$ cat src/rtl/axi4_lite_bus_sunder_wr.sv
// AXI4-Lite write-path address splitter: one upstream write port routed to a low or high manager by awaddr.
// Target switches only when no write is outstanding, so B responses keep their order.
module axi4_lite_bus_sunder_wr #(
  parameter int A = 32,
  parameter int N = 4,
  parameter int M = 0,
  parameter int D = 4
) (
  input  logic             aclk,
  input  logic             aresetn,
  input  logic [A-1:0]     s_awaddr_i,
  input  logic             s_awvalid_i,
  output logic             s_awready_o,
  input  logic [8*N-1:0]   s_wdata_i,
  input  logic [N-1:0]     s_wstrb_i,
  input  logic             s_wvalid_i,
  output logic             s_wready_o,
  output logic [1:0]       s_bresp_o,
  output logic             s_bvalid_o,
  input  logic             s_bready_i,
  output logic [A-1:0]     m_awaddr_o,
  output logic [1:0]       m_awvalid_o,
  input  logic [1:0]       m_awready_i,
  output logic [8*N-1:0]   m_wdata_o,
  output logic [N-1:0]     m_wstrb_o,
  output logic [1:0]       m_wvalid_o,
  input  logic [1:0]       m_wready_i,
  input  logic [1:0][1:0]  m_bresp_i,
  input  logic [1:0]       m_bvalid_i,
  output logic [1:0]       m_bready_o
);

  localparam int CW = $clog2(D + 1);
  localparam logic [CW-1:0] DMAX  = CW'(D);
  localparam logic [A-1:0]  SPLIT = A'(M);

  typedef enum logic [1:0] {
    LO_ADDR = 2'b01,
    HI_ADDR = 2'b10
  } state_e;

  state_e          state_q, state_d;
  logic            aw_full_q, aw_full_d;
  logic [A-1:0]    aw_addr_q, aw_addr_d;
  logic            w_full_q, w_full_d;
  logic [8*N-1:0]  w_data_q, w_data_d;
  logic [N-1:0]    w_strb_q, w_strb_d;
  logic            aw_done_q, aw_done_d;
  logic            w_done_q, w_done_d;
  logic            b_full_q, b_full_d;
  logic [1:0]      b_resp_q, b_resp_d;
  logic [CW-1:0]   cnt_q, cnt_d;

  logic addr_is_lo, route, issue, aw_hs, w_hs, wr_done;
  logic aw_acc, w_acc, b_cap, b_acc;

  always_comb begin
    addr_is_lo = aw_addr_q < SPLIT;
    state_d    = state_q;
    if (aw_full_q && cnt_q == '0 && !(aw_done_q || w_done_q)) begin
      if (state_q == LO_ADDR && !addr_is_lo)     state_d = HI_ADDR;
      else if (state_q == HI_ADDR && addr_is_lo) state_d = LO_ADDR;
    end
    // Route follows the next state so a switch and the first issue can share a cycle.
    route = (state_d == HI_ADDR);
    issue = aw_full_q && w_full_q && (cnt_q < DMAX) && (addr_is_lo == (state_d == LO_ADDR));

    m_awaddr_o         = aw_addr_q;
    m_wdata_o          = w_data_q;
    m_wstrb_o          = w_strb_q;
    m_awvalid_o        = '0;
    m_wvalid_o         = '0;
    m_awvalid_o[route] = issue && !aw_done_q;
    m_wvalid_o[route]  = issue && !w_done_q;
    aw_hs   = m_awvalid_o[route] && m_awready_i[route];
    w_hs    = m_wvalid_o[route] && m_wready_i[route];
    wr_done = issue && (aw_done_q || aw_hs) && (w_done_q || w_hs);

    m_bready_o        = '0;
    m_bready_o[route] = aresetn && !b_full_q;
    b_cap = m_bvalid_i[route] && m_bready_o[route];
    b_acc = b_full_q && s_bready_i;

    s_awready_o = aresetn && !aw_full_q;
    s_wready_o  = aresetn && !w_full_q;
    s_bvalid_o  = b_full_q;
    s_bresp_o   = b_resp_q;
    aw_acc = s_awvalid_i && s_awready_o;
    w_acc  = s_wvalid_i && s_wready_o;

    aw_full_d = wr_done ? 1'b0 : (aw_full_q || aw_acc);
    w_full_d  = wr_done ? 1'b0 : (w_full_q || w_acc);
    aw_addr_d = aw_acc ? s_awaddr_i : aw_addr_q;
    w_data_d  = w_acc ? s_wdata_i : w_data_q;
    w_strb_d  = w_acc ? s_wstrb_i : w_strb_q;
    aw_done_d = wr_done ? 1'b0 : (aw_done_q || aw_hs);
    w_done_d  = wr_done ? 1'b0 : (w_done_q || w_hs);
    b_full_d  = b_cap || (b_full_q && !s_bready_i);
    b_resp_d  = b_cap ? m_bresp_i[route] : b_resp_q;

    cnt_d = cnt_q;
    case ({wr_done, b_acc})
      2'b10:   cnt_d = cnt_q + CW'(1);
      2'b01:   cnt_d = cnt_q - CW'(1);
      default: cnt_d = cnt_q;
    endcase
  end

  always_ff @(posedge aclk) begin
    if (!aresetn) begin
      state_q   <= LO_ADDR;
      aw_full_q <= 1'b0;
      aw_addr_q <= '0;
      w_full_q  <= 1'b0;
      w_data_q  <= '0;
      w_strb_q  <= '0;
      aw_done_q <= 1'b0;
      w_done_q  <= 1'b0;
      b_full_q  <= 1'b0;
      b_resp_q  <= '0;
      cnt_q     <= '0;
    end else begin
      state_q   <= state_d;
      aw_full_q <= aw_full_d;
      aw_addr_q <= aw_addr_d;
      w_full_q  <= w_full_d;
      w_data_q  <= w_data_d;
      w_strb_q  <= w_strb_d;
      aw_done_q <= aw_done_d;
      w_done_q  <= w_done_d;
      b_full_q  <= b_full_d;
      b_resp_q  <= b_resp_d;
      cnt_q     <= cnt_d;
    end
  end

endmodule

$ cat config.mk
export PLATFORM = asap7
export DESIGN_NAME = axi4_lite_bus_sunder_wr
export DESIGN_NICKNAME = d
export VERILOG_FILES = /design/src/rtl/axi4_lite_bus_sunder_wr.sv
export SDC_FILE = /design/constraint.sdc
export NUM_CORES = 1
export LEC_CHECK = 0
export ABC_CLOCK_PERIOD_IN_PS = 230
export BUFFER_PORTS_ARGS = -buffer_cell BUFx4_ASAP7_75t_R
export CORE_MARGIN = 3
export CORE_UTILIZATION = 44
export CORNER = BC
export CTS_BUF_LIST = BUFx8_ASAP7_75t_R BUFx16f_ASAP7_75t_R
export DETAILED_ROUTE_END_ITERATION = 12
export HOLD_SLACK_MARGIN = 10.0
export PLACE_DENSITY = 0.78
export REMOVE_ABC_BUFFERS = 1
export SKIP_CTS_REPAIR_TIMING = 1
export SLEW_MARGIN = 10
export SYNTH_ARGS = -nofsm -noshare
export SYNTH_HDL_FRONTEND = slang
export SYNTH_SLANG_ARGS = --single-unit
$ cat constraint.sdc
# times in ps, capacitances in fF
create_clock -name aclk -period 230 [get_ports aclk]
set_clock_uncertainty 10 [all_clocks]
set_input_delay 23 -clock aclk [delete_from_list [all_inputs] [get_ports aclk]]
set_output_delay 23 -clock aclk [all_outputs]
set_load 1 [all_outputs]
# == After elaboration in Yosys (flattened, before gate mapping) ==
# Index checks and enable logic that the tools add are counted.
# op_classes
addsub,2
n_lt_le_gt_ge,3
eq_ne,5
muxes,19
bitwise,5
reduce_logical,36
# ops
operator,n
$logic_and A1 B1 Y1,20
$mux W1,13
$mux W2,4
$logic_not A1 Y1,7
$and A2 B2 Y2,3
$eq A2 B1 Y1 const B,3
$logic_or A1 B1 Y1,6
$pmux W3 S2,1
$eq A2 B2 Y1 const B,2
$add A3 B1 Y3 const B,1
$logic_not A3 Y1,1
$lt A3 B3 Y1 const B,1
$sub A3 B1 Y3 const B,1
$lt A1 B2 Y1 const B,1
$not A1 Y1,2
$reduce_bool A2 Y1,1
$reduce_or A2 Y1,1
$demux W1 S1,1
$ge A1 B1 Y1 const B,1
# totals
register_bits,80
in_bits,83
word_cells,81

# == Longest topological paths before layout ==
# depth
word_depth,18
depth_mapped,8
depth_no_buf,7

# == Worst setup path before layout ==
# OpenSTA, ideal clock, no wires.
# synth_path
path_type,register -> register
startpoint,reg cnt_q[0]
endpoint,reg cnt_q[0]
setup_ps,15.0
t_arrival_ps,215.0
t_required_ps,205.0
slack_ps,-10.0
path_stages_with_launch,9
path_buffers,1
synth_period_minus_slack_ps,240.0
path_cell_list,DFFHQNx1 BUFx6f AND4x1 AND5x2 OA21x2 OA21x2 NAND2x1 XOR2x2 AND2x2
# synth_via
elab_chain_len,18
elab_cells_between_ends,39
# synth_rtl
item,line_no,source
from (decl),52,"logic [CW-1:0] cnt_q, cnt_d;"
from (signal assigned),133,cnt_q <= cnt_d;
$logic_not A3 Y1,60,if (aw_full_q && cnt_q == '0 && !(aw_done_q || w_done_q)) begin
$logic_and A1 B1 Y1 (2 in a row),60,
$mux W2,60,
$eq A2 B2 Y1,65,route = (state_d == HI_ADDR);
$lt A1 B2 Y1 (implied by the code) or $ge A1 B1 Y1 (tied branches),"73, 74",
$logic_and A1 B1 Y1,"73, 74",
$mux W1 (implied by the code),"73, 74",
$demux W1 S1,"73, 74",
$and A2 B2 Y2 (no source line),n/a,
$mux W1 (implied by the code) (2 in a row),75,aw_hs = m_awvalid_o[route] && m_awready_i[route];
$logic_and A1 B1 Y1,75,
$logic_or A1 B1 Y1,77,wr_done = issue && (aw_done_q || aw_hs) && (w_done_q || w_hs);
$logic_and A1 B1 Y1 (2 in a row),77,
$eq A2 B1 Y1 or $eq A2 B2 Y1 (tied branches),102,"case ({wr_done, b_acc})"
$pmux W3 S2 or $reduce_bool A2 Y1 (tied branches),n/a,
# Several ways; a longest one is shown, not always the timed one. The select of a mux whose other input is x is not followed.
# A chain may end at the register's enable or synchronous reset.

# == Worst setup path in the final report ==
# layout_path
startpoint,reg cnt_q[1]
endpoint,out m_wvalid_o[0]
# layout_via
elab_chain_len,10
elab_cells_between_ends,17
# layout_rtl
item,line_no,source
$logic_not A3 Y1,60,
$logic_and A1 B1 Y1 (2 in a row),60,
$mux W2,60,
$eq A2 B2 Y1,65,
$lt A1 B2 Y1 (implied by the code) or $ge A1 B1 Y1 (tied branches),74,m_wvalid_o[route] = issue && !w_done_q;
$logic_and A1 B1 Y1,74,
$mux W1 (implied by the code),74,
$demux W1 S1,74,
$and A2 B2 Y2 (no source line) (*),n/a,
to (decl),26,"output logic [1:0] m_wvalid_o,"
# Mark *: on every way between the ends. The rest lies on a longest branch, timed or not.

==> impl_metrics.env <==
export IMPL_outcome="finished with violations"
export IMPL_failed_checks="hold timing, setup timing"
export IMPL_coreArea_sq_um=104
export IMPL_cap_violations=0
export IMPL_worstSetupStartpoint="cnt_q[1]"
export IMPL_hpwlAfterDp_microns=1210
export IMPL_reg2regPathDepth=9
export IMPL_setup_viol=8
export IMPL_drtPass1Iterations=4
export IMPL_wirelength_microns=1710
export IMPL_synth_compound_area_share_pct=17.7
export IMPL_stdcell_area_sq_um=78.9
export IMPL_fillCellCount=465
export IMPL_slew_headroom_pct=78.1
export IMPL_initial_core_util_pct=46.0
export IMPL_final_antenna_net_count=0
export IMPL_die_area_sq_um=269
export IMPL_setup_ws_ps=-12.5
export IMPL_cp_buffers_inverters=3
export IMPL_place_inst=619
export IMPL_grt_usage_pct=6.51
export IMPL_finalCritPeriodShare_pct=105
export IMPL_area_delta_synth_final_pct=65.5
export IMPL_final_cells=769
export IMPL_clk_path_buf_depth=2
export IMPL_p_total_mw=1.38
export IMPL_die_width_microns=16.4
export IMPL_cts_sinks=80
export IMPL_synth_area_per_cell_sq_um=0.124
export IMPL_synth_top_area_share_pct=48.9
export IMPL_synth_adder_area_share_pct=0
export IMPL_postSynthCellCount=386
export IMPL_crit_arrival_ps=209
export IMPL_rsz0062_at_grt="true"
export IMPL_io_buffers=161
export IMPL_grt_overflow_total=0
export IMPL_clkSlewWorstSetupHoldPaths_ps=12
export IMPL_drc=0
export IMPL_drt_initial_drc_count=70
export IMPL_r2r_setup_slack_ps=-1
export IMPL_cp_required_ps=197
export IMPL_synth_comb_area_leader="simple AND/OR/NAND/NOR gates"
export IMPL_synth_warnings=1
export IMPL_async_flop_share_pct=0
export IMPL_fin_crit_ps=242
export IMPL_cp_end_kind="output port"
export IMPL_netlist_top_cell_by_area="DFFHQNx1"
export IMPL_die_h_microns=16.4
export IMPL_gp_congestion=0.540
export IMPL_max_freq_ghz=4.12
export IMPL_yosysMostFrequentCell="INVx1"
export IMPL_p_leak_nw=53.2
export IMPL_htree_num_levels=3
export IMPL_r2r_end="cnt_q[2]"
export IMPL_yosysSeqAreaShare_pct=48.9
export IMPL_grt_start_max_net_pins=37
export IMPL_path_cells="AND4x1 > AND5x2 > BUFx3 > NOR2x2 > BUFx6f > AND3x1 > BUFx4f"
export IMPL_slowest_stage="DFFHQNx2"
export IMPL_critPathCapture="m_wvalid_o[0]"
export IMPL_min_path_type="in2reg"
export IMPL_synth_distinct_cells=25
export IMPL_grt_pass1_vias=3711
export IMPL_pre_cts_ws_ps=-4.66
export IMPL_critPathMaxStageDelay_ps=46
export IMPL_final_util_pct=76.2
export IMPL_synth_xor_area_share_pct=0.673
export IMPL_synth_area_leaders="DFFHQNx1 49%, AND3x1 14%, AO21x1 13%, INVx1 7.4%, BUFx2 3.4%"
export IMPL_critPathLaunchType="flop"
export IMPL_timing_hold_ws_ps=-7.86
export IMPL_cts_tree="done"
export IMPL_yosys_area_share_simple_pct=21.6
export IMPL_num_vias=4626
export IMPL_placed_area_sq_um=66.4
export IMPL_num_antenna_cells=0
export IMPL_avgRoutedWirePerCell_microns=2.22
export IMPL_grt_pass1_wl_microns=2150
export IMPL_synth_common_cells="81 x INVx1, 80 x DFFHQNx1, 76 x AND3x1"
export IMPL_ios=162
export IMPL_synth_seq_cells=80
export IMPL_cp_depth=7
export IMPL_syn_area_sq_um=47.7
export IMPL_nets=775
export IMPL_tns_ps=-57.4
export IMPL_hold_viol_final=5
export IMPL_rows=37
export IMPL_worstSetupPathType="reg2out"
export IMPL_vdd_drop_max_uv=8140
export IMPL_clock_latency_ps=40
export IMPL_reg2reg_from="cnt_q[1]"
export IMPL_viasPerCell=6.02
export IMPL_drive_gt1_share_pct=52.1
export IMPL_crit_family="simple AND/OR/NAND/NOR gates"
export IMPL_cts_root_buf="BUFx8"
export IMPL_maxSlewViolCount=0
export IMPL_synth_top_flop_cell="DFFHQNx1"
export IMPL_worst_pin_slew_ps=70.0
export IMPL_cts_buffers=9
export IMPL_powerDensity_mw_per_mm2=17500
export IMPL_worstPathMaxFanout=5
-- flip-flops by register name (all words and copies together), names as in the netlist --
name and count:
m_awaddr_o 32, m_wdata_o 32, m_wstrb_o 4, cnt_q 3, s_bresp_o 2, state_q 2
aw_done_q 1, aw_full_q 1, s_bvalid_o 1, w_done_q 1, w_full_q 1
-- layout by cell type (no fill, tap or decap), types with 4 or more instances in the layout --
master and instances:
NAND2x1 8, OA211x2 5, OAI21x1 5, BUFx6f 4, AND2x2 11, AO21x1 73
DFFHQNx1 79, BUFx4f 4, INVx1 81, AND4x1 4, AND3x1 76, BUFx4 156
BUFx8 10, BUFx2 130, BUFx3 24
-- worst register-to-register path: cells and delay by family, from the launching register on --
kind / cells / stage delay [ps]
AO/OA/AOI/OAI: 3 / 41
buffers and inverters: 2 / 35
flip-flops: 1 / 46
AND/OR/NAND/NOR: 4 / 93
-- logic make-up after synthesis --
group,after synthesis
flops,80
buf+inv,104
simple gates,110
compound gates,90
xor+xnor,2
-- power by group --
part	internal, mW	leakage, nW	switching (mW)
sequential	0.577	13.0	0.0154
combinational	0.223	38.2	0.137
clock	0.239	1.95	0.185
total	1.04	53.2	0.337
-- metal layers --
| layer | global-route usage [%] | share of wire, % | wire length [microns] |
|---|---|---|---|
| M2 | 11.5 | 29 | 488 |
| M3 | 11.0 | 46 | 785 |
| M4 | 4.64 | 15 | 253 |
| M5 | 5.43 | 11 | 180 |
| M6 | 0 | 0 | 0 |
| M7 | 0 | 0 | 0 |
-- cell type report --
cell class / count / area, sq um / area share, %
Clock buffer: 11 / 2.07 / 2.62
Clock inverter: 3 / 0.175 / 0.222
Inverter: 81 / 3.54 / 4.49
Multi-Input combinational cell: 202 / 19.1 / 24.2
Sequential cell: 80 / 23.3 / 29.6
Tap cell: 74 / 2.16 / 2.74
Timing Repair Buffer: 318 / 28.5 / 36.2
-- worst min-delay path by stage --
stage                     slack, ps       endpoint     startpoint  cells past startpoint
after CTS                       -10   m_wdata_o[6]   s_wdata_i[6]                      2
final                            -8  m_awaddr_o[5]  s_awaddr_i[5]                      2
after floorplan                   8     state_q[0]        aresetn                      1
after detailed placement         34   m_wdata_o[2]   s_wdata_i[2]                      2
after global routing             -9  m_awaddr_o[5]  s_awaddr_i[5]                      2
after global placement           34   m_wdata_o[2]   s_wdata_i[2]                      2
No activity file was read; power rests on OpenSTA's default activity.
